<file path="src/rtl/mix_columns_engine_if.sv">
// ---------------------------------------------------------------------------
// mix_columns_engine_if
//   Bundles the two valid/ready handshakes of the MixColumns engine.
//   Input side : in_valid, in_ready, in_state, in_inv
//   Output side: out_valid, out_ready, out_state
//   Status     : busy
//   modport master : the block feeding states and consuming results
//   modport slave  : the engine itself
// ---------------------------------------------------------------------------
interface mix_columns_if #(
    parameter int NB = 4
);
    logic              in_valid;
    logic              in_ready;
    logic [32*NB-1:0]  in_state;
    logic              in_inv;
    logic              out_valid;
    logic              out_ready;
    logic [32*NB-1:0]  out_state;
    logic              busy;

    modport master (
        output in_valid, in_state, in_inv, out_ready,
        input  in_ready, out_valid, out_state, busy
    );

    modport slave (
        input  in_valid, in_state, in_inv, out_ready,
        output in_ready, out_valid, out_state, busy
    );
endinterface

</file>
<file path="src/rtl/mix_columns_engine.sv">
// ---------------------------------------------------------------------------
// mix_columns_engine
//   Sequential AES MixColumns / InvMixColumns engine. A full NB-column state
//   is accepted, COLS_PER_CYCLE columns are transformed per clock, and the
//   result is held until the downstream side takes it.
//   Ports:
//     clk  : clock, rising edge
//     rst  : synchronous reset, active-high
//     bus  : mix_columns_if.slave (in_* request, out_* response, busy)
//   Column c of a state lives at bits [32*(NB-c)-1 -: 32], row 0 in the MSB.
// ---------------------------------------------------------------------------
module mix_columns_engine #(
    parameter int NB             = 4,
    parameter int COLS_PER_CYCLE = 1,
    parameter int INVERSE_EN     = 1
) (
    input  logic         clk,
    input  logic         rst,
    mix_columns_if.slave bus
);
    localparam int CPC     = COLS_PER_CYCLE;
    localparam int NGROUPS = NB / CPC;
    localparam int CNT_W   = (NGROUPS > 1) ? $clog2(NGROUPS) : 1;
    localparam int SW      = $clog2(32 * NB);
    localparam logic [CNT_W-1:0] LAST_CNT = CNT_W'(NGROUPS - 1);
    localparam logic INV_OK = (INVERSE_EN != 0);

    localparam logic [1:0] ST_IDLE = 2'd0;
    localparam logic [1:0] ST_CALC = 2'd1;
    localparam logic [1:0] ST_DONE = 2'd2;

    if ((CPC < 1) || ((NB % CPC) != 0)) begin : g_bad_cpc
        $error("mix_columns_engine: COLS_PER_CYCLE (%0d) must divide NB (%0d)", CPC, NB);
    end

    logic [1:0]        fsm;
    logic [CNT_W-1:0]  cnt;
    logic              mode_p0;
    logic [32*NB-1:0]  state_p0;
    logic [32*NB-1:0]  out_state_p1;
    logic [SW-1:0]     col_base [CPC];
    logic [31:0]       col_res  [CPC];

    // GF(2^8) doubling modulo x^8+x^4+x^3+x+1
    function automatic logic [7:0] xtime(input logic [7:0] b);
        return {b[6:0], 1'b0} ^ (b[7] ? 8'h1B : 8'h00);
    endfunction

    // One column through the forward (02 03 01 01) or inverse (0E 0B 0D 09)
    // circulant matrix; every product is an xtime/XOR chain.
    function automatic logic [31:0] mix_col(input logic [31:0] col, input logic inv);
        logic [7:0] a  [4];
        logic [7:0] x2 [4];
        logic [7:0] x4 [4];
        logic [7:0] x8 [4];
        logic [7:0] r  [4];
        for (int i = 0; i < 4; i++) begin
            a[i]  = col[31-8*i -: 8];
            x2[i] = xtime(a[i]);
            x4[i] = xtime(x2[i]);
            x8[i] = xtime(x4[i]);
        end
        for (int i = 0; i < 4; i++) begin
            if (inv) begin
                r[i] = (x8[i] ^ x4[i] ^ x2[i])                      // 0E
                     ^ (x8[(i+1)%4] ^ x2[(i+1)%4] ^ a[(i+1)%4])    // 0B
                     ^ (x8[(i+2)%4] ^ x4[(i+2)%4] ^ a[(i+2)%4])    // 0D
                     ^ (x8[(i+3)%4] ^ a[(i+3)%4]);                 // 09
            end else begin
                r[i] = x2[i]
                     ^ (x2[(i+1)%4] ^ a[(i+1)%4])
                     ^ a[(i+2)%4]
                     ^ a[(i+3)%4];
            end
        end
        return {r[0], r[1], r[2], r[3]};
    endfunction

    // Stage p0 -> p1: transform the column group selected by cnt
    always_comb begin
        for (int g = 0; g < CPC; g++) begin
            col_base[g] = SW'(32 * (NB - 1 - (int'(cnt) * CPC + g)));
            col_res[g]  = mix_col(state_p0[col_base[g] +: 32], mode_p0);
        end
    end

    // Stage p0: captured input state (pure data, loaded on acceptance)
    always_ff @(posedge clk) begin
        if (bus.in_valid && bus.in_ready) begin
            state_p0 <= bus.in_state;
        end
    end

    // Stage p1: control FSM and result register
    always_ff @(posedge clk) begin
        if (rst) begin
            fsm          <= ST_IDLE;
            cnt          <= '0;
            mode_p0      <= 1'b0;
            out_state_p1 <= '0;
        end else begin
            case (fsm)
                ST_IDLE: begin
                    if (bus.in_valid) begin
                        mode_p0 <= bus.in_inv & INV_OK;
                        cnt     <= '0;
                        fsm     <= ST_CALC;
                    end
                end
                ST_CALC: begin
                    for (int g = 0; g < CPC; g++) begin
                        out_state_p1[col_base[g] +: 32] <= col_res[g];
                    end
                    cnt <= cnt + 1'b1;
                    if (cnt == LAST_CNT) begin
                        fsm <= ST_DONE;
                    end
                end
                ST_DONE: begin
                    if (bus.out_ready) begin
                        fsm <= ST_IDLE;
                    end
                end
                default: fsm <= ST_IDLE;
            endcase
        end
    end

    // in_ready is forced low while rst is asserted so nothing is accepted
    // on the reset edge.
    assign bus.in_ready  = (fsm == ST_IDLE) && !rst;
    assign bus.out_valid = (fsm == ST_DONE);
    assign bus.busy      = (fsm == ST_CALC) || (fsm == ST_DONE);
    assign bus.out_state = out_state_p1;

endmodule
</file>
<file path="src/flat_wrapper.sv">
// flat-port wrapper written by rule: the top's interface ports become plain ports
module mix_columns_engine_flat 
#(
    parameter int NB             = 4,
    parameter int COLS_PER_CYCLE = 1,
    parameter int INVERSE_EN     = 1
)
  (clk, rst, bus_in_valid, bus_in_state, bus_in_inv, bus_out_ready, bus_in_ready, bus_out_valid, bus_out_state, bus_busy);
  mix_columns_if #(.NB(NB)) bus_i ();
  input  logic clk;
  input  logic rst;
  input wire logic [$bits(bus_i.in_valid)-1:0] bus_in_valid;
  input wire logic [$bits(bus_i.in_state)-1:0] bus_in_state;
  input wire logic [$bits(bus_i.in_inv)-1:0] bus_in_inv;
  input wire logic [$bits(bus_i.out_ready)-1:0] bus_out_ready;
  output wire logic [$bits(bus_i.in_ready)-1:0] bus_in_ready;
  output wire logic [$bits(bus_i.out_valid)-1:0] bus_out_valid;
  output wire logic [$bits(bus_i.out_state)-1:0] bus_out_state;
  output wire logic [$bits(bus_i.busy)-1:0] bus_busy;
  assign bus_i.in_valid = bus_in_valid;
  assign bus_i.in_state = bus_in_state;
  assign bus_i.in_inv = bus_in_inv;
  assign bus_i.out_ready = bus_out_ready;
  assign bus_in_ready = bus_i.in_ready;
  assign bus_out_valid = bus_i.out_valid;
  assign bus_out_state = bus_i.out_state;
  assign bus_busy = bus_i.busy;
  mix_columns_engine #(.NB(NB), .COLS_PER_CYCLE(COLS_PER_CYCLE), .INVERSE_EN(INVERSE_EN)) u_core (.clk(clk), .rst(rst), .bus(bus_i));
endmodule
</file>
<file path="config.mk">
export PLATFORM = ihp-sg13g2
export DESIGN_NAME = mix_columns_engine_flat
export DESIGN_NICKNAME = d
export VERILOG_FILES = /design/src/rtl/mix_columns_engine_if.sv /design/src/rtl/mix_columns_engine.sv /design/src/flat_wrapper.sv
export SDC_FILE = /design/constraint.sdc
export NUM_CORES = 1
export LEC_CHECK = 0
export BUFFER_PORTS_ARGS = -buffer_cell sg13g2_buf_2
export CORE_ASPECT_RATIO = 1.5
export CORE_MARGIN = 20
export CORE_UTILIZATION = 50
export DETAILED_ROUTE_END_ITERATION = 8
export PLACE_DENSITY = 0.74
export SLEW_MARGIN = 30
export SYNTH_ARGS = -nofsm -noshare
export SYNTH_HDL_FRONTEND = slang
export SYNTH_SLANG_ARGS = --single-unit
</file>
<file path="constraint.sdc">
create_clock -name clk -period 5.1 [get_ports clk]
set_input_delay 0.255 -clock clk [delete_from_list [all_inputs] [get_ports clk]]
set_output_delay 0.255 -clock clk [all_outputs]
set_load 0.1 [all_outputs]
</file>
After elaboration in Yosys (flattened, before gate mapping)

Index checks and enable logic that the tools add are counted.

Bits in registers: 261
Input port bits: 133
Memory bits (read-only): 0
Memories kept: 0
Output and inout bits: 131
Memory bits (writable): 0
Word-level logic and storage cells: 113
Latch bits: 0

$lt $le $gt $ge: 0
Div/mod/pow operators: 0
Bitwise logic cells: 64
$add $sub $neg: 3
Reductions and logical operators: 9
Shifts and indexed selects: 3
Multipliers: 0
Eq/ne operators: 6
Multiplexer cells: 23

Operator list:

| kind                       | number |
|---|---|
| $xor A8 B8 Y8              | 64 |
| $bwmux W128                | 1 |
| $shift A32 B9 Y128 const A | 1 |
| $shiftx A128 B8 Y32        | 1 |
| $shiftx A32 B9 Y128        | 1 |
| $mux W5                    | 12 |
| $mux W8                    | 4 |
| $neg A7 Y9                 | 1 |
| $mux W2                    | 4 |
| $pmux W2 S3                | 1 |
| $eq A2 B2 Y1 const B       | 2 |
| $ne A2 B2 Y1 const B       | 2 |
| $pmux W2 S2                | 1 |
| $reduce_and A2 Y1          | 2 |
| $reduce_and A3 Y1          | 1 |
| $add A2 B1 Y2 const B      | 1 |
| $eq A2 B1 Y1 const B       | 1 |
| $logic_and A1 B1 Y1        | 2 |
| $logic_not A2 Y1           | 1 |
| $ne A2 B1 Y1 const B       | 1 |
| $reduce_bool A2 Y1         | 1 |
| $sub A2 B2 Y2 const A      | 1 |
| $logic_not A1 Y1           | 1 |
| $logic_or A1 B1 Y1         | 1 |

Depth between registers and ports, before layout

Gate-level depths: netlist of run 1.

Depth in word-level cells: 16
Gate-level depth with buffers: 13

Worst setup path after synthesis of run 1

No wires, ideal clock.

Path kind: input-to-reg
From: input port rst
To: register u_core.state_p0[12]
Arrival: 2.114 ns
Setup time: 0.118 ns
Setup slack: 2.868 ns
Stages: 6
Required time: 4.982 ns
Cells stage by stage: buf_1 > nor3_1 > nand2_1 > buf_1 > buf_1 > mux2_1

Word-level cells in the longest chain between the ends: 3

RTL lines:

| element                | line                      | source |
|---|---|---|
| from (decl)            | flat_wrapper.sv:11        | `input logic rst;` |
| $logic_not A1 Y1       | mix_columns_engine.sv:131 | `assign bus.in_ready = (fsm == ST_IDLE) && !rst;` |
| $logic_and A1 B1 Y1    | mix_columns_engine.sv:131 |  |
| named net bus_in_ready | flat_wrapper.sv:16        | `output wire logic [$bits(bus_i.in_ready)-1:0] bus_in_ready;` |
| $logic_and A1 B1 Y1    | mix_columns_engine.sv:89  | `if (bus.in_valid && bus.in_ready) begin` |
| to (signal assigned)   | mix_columns_engine.sv:90  | `state_p0 <= bus.in_state;` |
| to (decl)              | mix_columns_engine.sv:39  | `logic [32*NB-1:0] state_p0;` |

The timed path passes the listed nets, and every way through them passes these cells.
A chain may end at the register's enable or synchronous reset.

Worst setup path after layout of run 1

From: register u_core.cnt[1]
To: register u_core.out_state_p1[58], in the netlist u_core.bus.out_state[58]

Word-level cells in the longest chain between the ends: 14

RTL lines:

| element                                                       | line                                                                         | source |
|---|---|---|
| from (decl)                                                   | mix_columns_engine.sv:37                                                     | `logic [CNT_W-1:0] cnt;` |
| from (signal assigned)                                        | mix_columns_engine.sv:114                                                    | `cnt <= cnt + 1'b1;` |
| $sub A2 B2 Y2 (*)                                             | mix_columns_engine.sv:82                                                     | `col_base[g] = SW'(32 * (NB - 1 - (int'(cnt) * CPC + g)));` |
| $shiftx A128 B8 Y32                                           | mix_columns_engine.sv:83                                                     | `col_res[g] = mix_col(state_p0[col_base[g] +: 32], mode_p0);` |
| $xor A8 B8 Y8 / $mux W5 (equally long branches) (2 in series) | mix_columns_engine.sv:46                                                     | `return {b[6:0], 1'b0} ^ (b[7] ? 8'h1B : 8'h00);` |
| $mux W5 / $xor A8 B8 Y8 (equally long branches)               | mix_columns_engine.sv:46                                                     |  |
| $xor A8 B8 Y8                                                 | mix_columns_engine.sv:46                                                     |  |
| $xor A8 B8 Y8, on equally long branches                       | mix_columns_engine.sv:65, mix_columns_engine.sv:67, mix_columns_engine.sv:66 |  |
| $xor A8 B8 Y8, on equally long branches                       | mix_columns_engine.sv:65, mix_columns_engine.sv:66                           |  |
| $xor A8 B8 Y8                                                 | mix_columns_engine.sv:66                                                     | `^ (x8[(i+1)%4] ^ x2[(i+1)%4] ^ a[(i+1)%4])` |
| $xor A8 B8 Y8                                                 | mix_columns_engine.sv:67                                                     | `^ (x8[(i+2)%4] ^ x4[(i+2)%4] ^ a[(i+2)%4])` |
| $xor A8 B8 Y8                                                 | mix_columns_engine.sv:68                                                     | `^ (x8[(i+3)%4] ^ a[(i+3)%4]);` |
| $mux W8                                                       | mix_columns_engine.sv:64                                                     | `if (inv) begin` |
| $shiftx A32 B9 Y128                                           | mix_columns_engine.sv:112                                                    | `out_state_p1[col_base[g] +: 32] <= col_res[g];` |
| $bwmux W128 (*)                                               | mix_columns_engine.sv:112                                                    |  |
| to (signal, indexed assignment)                               | mix_columns_engine.sv:112                                                    |  |
| to (decl)                                                     | mix_columns_engine.sv:40                                                     | `logic [32*NB-1:0] out_state_p1;` |

Every way passes the cells marked *; elsewhere a longest branch is shown, timed or not.

==> impl_metrics.yaml, run 1 <==
run_status:
  status: "completed"
timing:
  worst_pin_slew_ns: 0.433
  clock_skew_ns: 0.00719
  grt_setup_unrepaired: "false"
  hold_viol_final: 0
  tns_ns: 0
  maxSlewHeadroom_pct: 82.7
  post-route-min-period_ns: 3.08
  fmax_mhz: 325
  slew_violations: 0
  fin_ws_ns: 2.02
  setup_viol: 0
  timing.final.crit_share_pct: 60.4
  drv_fanout: 0
  worst_hold_slack_ns: 0.137
clock_network:
  cts_tree: "built"
  clk_pin_slew_ns: 0.03
  cts_max_path_buffers: 3
  holdBufCountCts: 0
  htree_num_levels: 3
  cts_sinks: 261
  cts_setup_buffers: 0
  clockRootBuffer: "buf_8"
  post_cts_resized: 0
  clk_latency_ns: 0.31
  cts_made_buffers: 42
worst_setup_path:
  path_buf_inv: 3
  startpoint: "u_core.cnt[1]"
  reg2regPathDepth: 12
  crit_required_ns: 5.27
  rrSetupSlack_ns: 2.02
  cp_common_cell: "xnor2_1"
  cp_max_fo: 7
  crit_path_end_kind: "register"
  setup.worst_path.end: "u_core.bus.out_state[58]"
  path_delay_family: "XOR/XNOR gates"
  timing.rr.end: "u_core.bus.out_state[58]"
  cp_cell_sequence: "buf_1 > buf_1 > buf_1 > mux4_1 > xnor2_1 > xnor2_1 > xnor2_1 > nand2_1 > xnor2_1 > xnor2_1 > nor2_1 > nor3_1"
  worst_setup_path_start_kind: "register"
  criticalPathCategory: "register to register"
  cp_data_arrival_time_ns: 3.25
  regToRegStartpoint: "u_core.cnt[1]"
  cp.depth: 12
  max_stage_delay_ns: 0.38
  slowest_stage: "mux4_1"
detailed_routing:
  drc: 0
  routed_wl_um: 51900
  ant_nets: 0
  initialDrtViolationCount: 520
  via_per_inst: 5.56
  first_pass_iters: 5
  via_count: 9602
  drt-wirelength-per-cell_um: 30.1
global_routing:
  grt_overflow: 0
  grt_pass1_vias: 10200
  grt_pass1_wl_um: 77400
  grt_max_degree: 9
  antenna_found_initial: 0
  grt_usage_pct: 10.3
die:
  rows: 69
  coreArea_um2: 46200
  nWellTaps: 0
  start_util_pct: 51.2
  pin_count: 264
  die_h_um: 306
  fp.dieArea_um2: 66700
  die_x_um: 218
place:
  dpl.hpwl_um: 42600
  place_ws_ns: 2.01
  place_area_um2: 27900
  gp_congestion: 0.557
  port_buffers: 263
finish:
  fin_util_pct: 64.8
  layout-drive-gt1-share_pct: 18.1
  fin_nets: 1853
  final_cell_mix: "263 x buf_2, 261 x dfrbpq_1, 261 x tiehi"
  syn_to_final_growth_pct: 26.4
  antenna_cells: 0
  layout_commonest_cell: "buf_2"
  design_area_um2: 29900
hold_path:
  min_path_type: "input port to register"
power:
  ir_drop_v: 0.00489
  power.internal_uw: 5260
  cellPowerDensity_nw_per_um2: 252
  p_sw_share_pct: 30.2
  leakagePower_uw: 1.22
  combPwrFrac_pct: 32.5
  clockPowerShare_pct: 25.1
  p_sw_uw: 2270
  sequentialPowerShare_pct: 42.4
synth:
  synth_comb_area_leader: "multiplexers"
  synth-seq-cells: 261
  synthCells: 1150
  synth_compound_area_share_pct: 4.31
  yosys.area.top_type_share_pct: 54.0
  synthTopCellsByArea: "dfrbpq_1 54%, xnor2_1 11%, mux2_1 10%"
  ys_warn_count: 1
  yosys.area_share.simple_pct: 10.4
  synth_xor_area_share_pct: 12.8
  synthMuxAreaShare_pct: 15.3
  syn-cell-area_um2: 23700
  syn_avg_cell_area_um2: 20.6
  seq_area_frac_synth_pct: 54.0
  synth_largest_area_cell: "dfrbpq_1"
  ys_types: 26
job:
  maxCapViolCount: 0
[metrics by stage]
| step | total power, uW | std cells |
|---|---|---|
| final | 7530 | 1726 |
| after global routing | 7830 | 1726 |
| after floorplan | 4960 | 1410 |
| after CTS | 7550 | 1726 |
| after detailed placement | 5660 | 1676 |
| after global placement | 5610 | 1676 |
[layout make-up]
type | instances | area [um^2]
repair buffers | 355 | 3050
multi-input cells | 795 | 10100
fillers | 2234 | 16300
inverters | 4 | 21.8
tie cells | 261 | 1890
flip-flops and latches | 261 | 12800
clock buffers | 50 | 2050
[power by group through the flow]
stage	combinational (uW)	clock [uW]	sequential, uW
detailed placement	2440	0	3220
CTS	2450	1900	3200
global route	2640	1980	3210
floorplan	1570	0	3390
global placement	2400	0	3210
finish	2450	1890	3190
[metal layers]
layer / global-route usage, % / wire [um] / part of all wire, % / vias to the layer above
Metal2: 25.4 / 26600 / 51 / 4391
Metal4: 0.527 / 1870 / 3.6 / 6
Metal5: 0 / 13 / 0.025 / -
Metal3: 16.3 / 23500 / 45 / 186
Metal1: - / - / - / 5019
[synthesized netlist by cell type]
cell and instances:
nor2b_1 1, inv_1 4, a21oi_1 46, buf_4 2, o21ai_1 64, nand2b_1 3, nor3_1 70, nand4_1 3
mux4_1 32, buf_2 5, or3_1 2, and2_1 7, tiehi 1, and3_1 2, nor2_1 199, xor2_1 30
xnor2_1 178, nand3_1 3, mux2_1 132, buf_8 2, nand3b_1 4, buf_1 79, nand2_1 17, a22oi_1 2
buf_16 1, dfrbpq_1 261
[registers in the layout, indices dropped and copies added (netlist names)]
| register | flops |
|---|---|
| u_core.bus.out_state | 128 |
| u_core.cnt | 2 |
| u_core.fsm | 2 |
| u_core.mode_p0 | 1 |
| u_core.state_p0 | 128 |
[kinds of logic after synthesis]
kind of cell	Yosys count
buffers and inverters	93
muxes	164
xor gates and xnor gates	208
other	1
AOI/OAI and AO/OA	112
DFF	261
and+or+nand+nor	311
[worst min-delay path by stage]
stage	start	slack, ns	cells after the start	end
after global routing	bus_in_state[54]	0.09	2	u_core.state_p0[54]
after detailed placement	u_core.bus.out_state[111]	0.30	2	u_core.bus.out_state[111]
after floorplan	u_core.state_p0[32]	0.30	1	u_core.state_p0[32]
final	bus_in_state[54]	0.14	2	u_core.state_p0[54]
after CTS	bus_in_state[54]	0.11	2	u_core.state_p0[54]
after global placement	u_core.bus.out_state[104]	0.30	2	u_core.bus.out_state[104]
Note: power is estimated with default switching activity, not from simulation.
==> run 2, diff against run 1 <==
--- a/config.mk
+++ b/config.mk
@@ -10,7 +10,7 @@
 export CORE_MARGIN = 20
 export CORE_UTILIZATION = 50
 export DETAILED_ROUTE_END_ITERATION = 8
-export PLACE_DENSITY = 0.74
+export PLACE_DENSITY = 0.77
 export SLEW_MARGIN = 30
 export SYNTH_ARGS = -nofsm -noshare
 export SYNTH_HDL_FRONTEND = slang
==> constraint.sdc (replaced) <==
create_clock -name clk -period 2.55 [get_ports clk]
set_input_delay 0.1275 -clock clk [delete_from_list [all_inputs] [get_ports clk]]
set_output_delay 0.1275 -clock clk [all_outputs]
set_load 0.1 [all_outputs]
==> run 2 against run 1 <==
Against the previous run: cell area is 7.4% higher; non-clock buffer count rose by 144; routed wire length rose by 9.3%; critical path depth fell by 2; worst setup slack worse by 1.9 ns; register-to-register slack lost 1.9 ns; total power is 110% higher; flip-flop and latch count unchanged; sequential power grew 100%; global-route usage rose by 0.38 points; maximum frequency increased by 26%; critical path type unchanged.
==> impl_metrics.yaml, run 2 (synthesis results as in run 1) <==
timing:
  setup_viol: 0
  fmax_mhz: 409
  grt_setup_unrepaired: "false"
  slew_violations: 0
  tns_ns: 0
  drv_fanout: 0
  maxSlewHeadroom_pct: 83.4
  hold_viol_final: 0
  worst_pin_slew_ns: 0.417
  post-route-min-period_ns: 2.44
  clock_skew_ns: 0.0102
  fin_ws_ns: 0.106
  timing.final.crit_share_pct: 95.8
place:
  port_buffers: 263
  place_ws_ns: 0.0395
  dpl.hpwl_um: 42000
  gp_congestion: 0.575
  place_area_um2: 28200
  dpl.cell_count: 1701
die:
  die_x_um: 218
  die_h_um: 306
  nWellTaps: 0
  rows: 69
  pin_count: 264
  fp.dieArea_um2: 66700
  start_util_pct: 51.2
  coreArea_um2: 46200
worst_setup_path:
  rrSetupSlack_ns: 0.11
  cp_data_arrival_time_ns: 2.61
  path_delay_family: "XOR/XNOR gates"
  criticalPathCategory: "register to register"
  max_stage_delay_ns: 0.35
  slowest_stage: "dfrbpq_1"
  timing.rr.end: "u_core.bus.out_state[45]"
  cp_cell_sequence: "buf_4 > mux4_1 > xnor2_1 > xnor2_1 > xor2_1 > xnor2_1 > nand2_1 > xnor2_1 > xnor2_1 > a21oi_1"
  cp_max_fo: 8
  reg2regPathDepth: 10
  crit_path_end_kind: "register"
  crit_required_ns: 2.71
  path_buf_inv: 1
  cp_common_cell: "xnor2_1"
  regToRegStartpoint: "u_core.cnt[0]"
  worst_setup_path_start_kind: "register"
detailed_routing:
  routed_wl_um: 56800
  via_count: 10400
  via_per_inst: 5.55
  ant_nets: 0
  drc: 0
  initialDrtViolationCount: 612
  drt-wirelength-per-cell_um: 30.4
  first_pass_iters: 4
clock_network:
  cts_sinks: 261
  clk_latency_ns: 0.30
  cts_max_path_buffers: 3
  clk_pin_slew_ns: 0.03
  cts_tree: "built"
  cts_made_buffers: 42
  clockRootBuffer: "buf_8"
  htree_num_levels: 3
global_routing:
  antenna_found_initial: 0
  grt_usage_pct: 10.7
  grt_max_degree: 9
  grt_pass1_vias: 10600
  grt_overflow: 0
  grt_pass1_wl_um: 80700
power:
  leakagePower_uw: 1.15
  cellPowerDensity_nw_per_um2: 483
  p_sw_uw: 4690
  ir_drop_v: 0.0242
  p_sw_share_pct: 30.2
  power.internal_uw: 10800
  sequentialPowerShare_pct: 41.2
  clockPowerShare_pct: 24.4
  combPwrFrac_pct: 34.4
run_status:
  status: "completed"
hold_path:
  hold_end: "u_core.state_p0[109]"
  hold-path-cell-count: 2
  min_from: "bus_in_state[109]"
  min_path_type: "input port to register"
finish:
  fillers: 1989
  fin_util_pct: 69.6
  antenna_cells: 0
  syn_to_final_growth_pct: 35.8
  layout_commonest_cell: "buf_2"
  design_area_um2: 32200
  final_cells: 1870
  final_cell_mix: "270 x buf_2, 261 x dfrbpq_1, 261 x tiehi"
  fin_nets: 1997
  layout-drive-gt1-share_pct: 17.9
job:
  maxCapViolCount: 0
[run 2: cell count changes in the layout (fill, tap and decap cells not counted)]
cell           previous run  this run
dlygate4sd3_1             0       110
buf_4                     0         5
buf_1                    92       106
a21oi_1                  46        45
buf_8                    10        18
buf_2                   263       270
a21oi_2                   0         1
[run 2: worst register-to-register path: cells and delay by family, from the launching register on]
family,cells,stage delay [ns]
buf+inv,1,0.24
compound gates,1,0.13
mux,1,0.30
flops,1,0.35
xor+xnor,6,1.22
simple gates,1,0.07
[run 2: through the flow]
step | total power [uW] | hold WS [ns]
after global placement | 11300 | 0.302
after CTS | 15200 | 0.0000131
after global routing | 16100 | -0.00281
after floorplan | 9920 | 0.259
final | 15500 | 0.0312
after detailed placement | 11300 | 0.306
[run 2: layout make-up]
class / instances / area [um^2] / area share, %
Multi-Input combinational cell: 795 / 10100 / 31.5
Sequential cell: 261 / 12800 / 39.8
Inverter: 4 / 21.8 / 0.0677
Clock buffer: 50 / 2050 / 6.38
Timing Repair Buffer: 499 / 5280 / 16.4
Tie cell: 261 / 1890 / 5.89
[run 2: worst max path at each step]
stage / to / cells past startpoint / from
after floorplan: u_core.state_p0[12] / 6 / u_core.fsm[0]
after global placement: u_core.bus.out_state[69] / 11 / u_core.cnt[1]
after detailed placement: u_core.bus.out_state[37] / 11 / u_core.cnt[1]
after CTS: u_core.bus.out_state[37] / 11 / u_core.cnt[1]
after global routing: u_core.bus.out_state[45] / 10 / u_core.cnt[0]
final: u_core.bus.out_state[45] / 10 / u_core.cnt[0]
[run 2: power groups by stage]
stage	Combinational [uW]	Clock, uW	Sequential [uW]
CTS	4980	3810	6390
detailed placement	4900	0	6430
floorplan	3130	0	6790
finish	5340	3800	6390
global route	5710	3970	6430
global placement	4840	0	6410
[run 2: repair_timing]
item,4_1_cts,5_1_grt
endpoints found under the hold margin,81,29
hold buffers,81,29
gates resized for setup,0,1
endpoints found under the setup margin,0,45
setup buffers,0,9
[run 2: per-layer routing]
layer   wire [um]  track usage (%)
Metal3      23800             16.1
Metal2      31000             27.6
Metal5          0                0
Metal4       1930            0.316
==> run 3, diff against run 2 <==
--- a/config.mk
+++ b/config.mk
@@ -11,6 +11,7 @@
 export CORE_UTILIZATION = 50
 export DETAILED_ROUTE_END_ITERATION = 8
 export PLACE_DENSITY = 0.77
+export REMOVE_ABC_BUFFERS = 1
 export SLEW_MARGIN = 30
 export SYNTH_ARGS = -nofsm -noshare
 export SYNTH_HDL_FRONTEND = slang
==> run 3 against run 2 <==
Against the previous run: cell count fell by 0.37%; register-to-register slack better by 0.07 ns; global-route usage decreased by 0.42 points; utilization decreased by 0.34 points; clock power is essentially flat; die area is the same.
==> impl_metrics.yaml, run 3 (synthesis results as in run 1) <==
worst_setup_path:
  cp_max_fo: 8
  crit_required_ns: 2.72
  startpoint: "u_core.cnt[1]"
  slowest_stage: "mux4_1"
  path_buf_inv: 2
  criticalPathCategory: "register to register"
  cp_cell_sequence: "buf_8 > buf_2 > mux4_1 > xnor2_1 > xnor2_1 > xor2_1 > nand3b_1 > nand4_1 > xnor2_1 > a21oi_1"
  path_delay_family: "XOR/XNOR gates"
  crit_path_end_kind: "register"
  cp.depth: 10
  worst_setup_path_start_kind: "register"
  cp_common_cell: "xnor2_1"
  regToRegStartpoint: "u_core.cnt[1]"
  reg2regPathDepth: 10
  rrSetupSlack_ns: 0.18
  timing.rr.end: "u_core.bus.out_state[83]"
  max_stage_delay_ns: 0.34
  setup.worst_path.end: "u_core.bus.out_state[83]"
  cp_data_arrival_time_ns: 2.55
timing:
  setup_viol: 0
  slew_violations: 0
  tns_ns: 0
  hold_viol_final: 0
  fin_ws_ns: 0.175
  drv_fanout: 0
  worst_hold_slack_ns: 0.0269
  worst_pin_slew_ns: 0.387
  post-route-min-period_ns: 2.37
  maxSlewHeadroom_pct: 84.6
  grt_setup_unrepaired: "false"
  fmax_mhz: 421
  timing.final.crit_share_pct: 93.1
  clock_skew_ns: 0.00875
run_status:
  status: "completed"
global_routing:
  grt_pass1_vias: 10500
  grt_usage_pct: 10.2
  grt_overflow: 0
  grt_pass1_wl_um: 78300
  antenna_found_initial: 0
  grt_max_degree: 9
clock_network:
  htree_num_levels: 3
  cts_made_buffers: 42
  clk_pin_slew_ns: 0.02
  clockRootBuffer: "buf_8"
  clk_latency_ns: 0.31
  cts_sinks: 261
  cts_max_path_buffers: 3
  cts_tree: "built"
power:
  finalPower_uw: 15000
  cellPowerDensity_nw_per_um2: 467
  leakagePower_uw: 1.16
  ir_drop_v: 0.00463
die:
  start_util_pct: 51.2
  coreArea_um2: 46200
  pin_count: 264
  fp.dieArea_um2: 66700
  die_h_um: 306
  rows: 69
  die_x_um: 218
  nWellTaps: 0
finish:
  layout_commonest_cell: "buf_2"
  final_cell_mix: "273 x buf_2, 261 x dfrbpq_1, 261 x tiehi"
  design_area_um2: 32000
  antenna_cells: 0
  layout-drive-gt1-share_pct: 17.7
  syn_to_final_growth_pct: 35.2
  fin_nets: 1990
  fillers: 1997
detailed_routing:
  drt-wirelength-per-cell_um: 29.0
  initialDrtViolationCount: 492
  wl_metal3_um: 22800
  via_per_inst: 5.43
  metal2_length_um: 29500
  dr_wl_metal4_um: 1720
  via_count: 10100
  ant_nets: 0
  routed_wl_um: 54000
  drc: 0
  first_pass_iters: 4
job:
  maxCapViolCount: 0
place:
  place_ws_ns: 0.129
  dpl.hpwl_um: 42000
  port_buffers: 263
  gp_congestion: 0.555
  place_area_um2: 28200
hold_path:
  min_path_type: "input port to register"
## run 3: report_power, final
group | total [uW] | internal (uW) | switching [uW]
sequential | 6390 | 6180 | 204
combinational | 4780 | 1890 | 2890
clock | 3790 | 2560 | 1230
total | 15000 | 10600 | 4330
## run 3: cell type report
type                       instances  area, um^2  share of cell area [%]
sequential                       261       12800                    40.0
inverter                           4        21.8                  0.0681
multi-input combinational        795       10100                    31.6
clock buffer                      50        2050                    6.41
timing repair buffer             492        5130                    16.0
tie                              261        1890                    5.92
## run 3: layer usage
metal | track usage [%] | part of all wire, %
Metal2 | 26.2 | 55
Metal3 | 15.6 | 42
Metal5 | 0 | 0
Metal4 | 0.422 | 3.2
## run 3: worst reg2reg max path, delay by kind of cell, from the launching register on
family / cells / stage delay [ns]
compound gates: 1 / 0.10
xor+xnor: 4 / 1.04
buf+inv: 2 / 0.26
flops: 1 / 0.23
mux: 1 / 0.34
simple gates: 2 / 0.28
## run 3: timing repair
| item | CTS | global route |
|---|---|---|
| gates resized for setup | 0 | 1 |
| hold buffers | 73 | 36 |
| endpoints found under the setup margin | 0 | 12 |
| setup buffers | 0 | 0 |
| hold endpoints to repair | 76 | 36 |
## run 3: per-stage QoR
| stage | util (%) | instances |
|---|---|---|
| 2_1_floorplan | - | 1321 |
| 3_3_place_gp | 61.0 | 1704 |
| 3_5_place_dp | 61.0 | 1704 |
| 4_1_cts | 68.0 | 1827 |
| 5_1_grt | 69.3 | 1863 |
| 6_report | 69.3 | 1863 |
## run 3: how the worst min path moves through the flow
stage | startpoint | endpoint | slack, ns | cells past startpoint
2_1_floorplan | rst | u_core.fsm[1] | 0.18 | 1
3_3_place_gp | u_core.bus.out_state[23] | u_core.bus.out_state[23] | 0.30 | 2
3_5_place_dp | u_core.bus.out_state[50] | u_core.bus.out_state[50] | 0.30 | 2
4_1_cts | bus_in_state[63] | u_core.state_p0[63] | 0.00003 | 2
5_1_grt | bus_in_state[105] | u_core.state_p0[105] | -0.002 | 2
6_report | bus_in_state[79] | u_core.state_p0[79] | 0.03 | 2
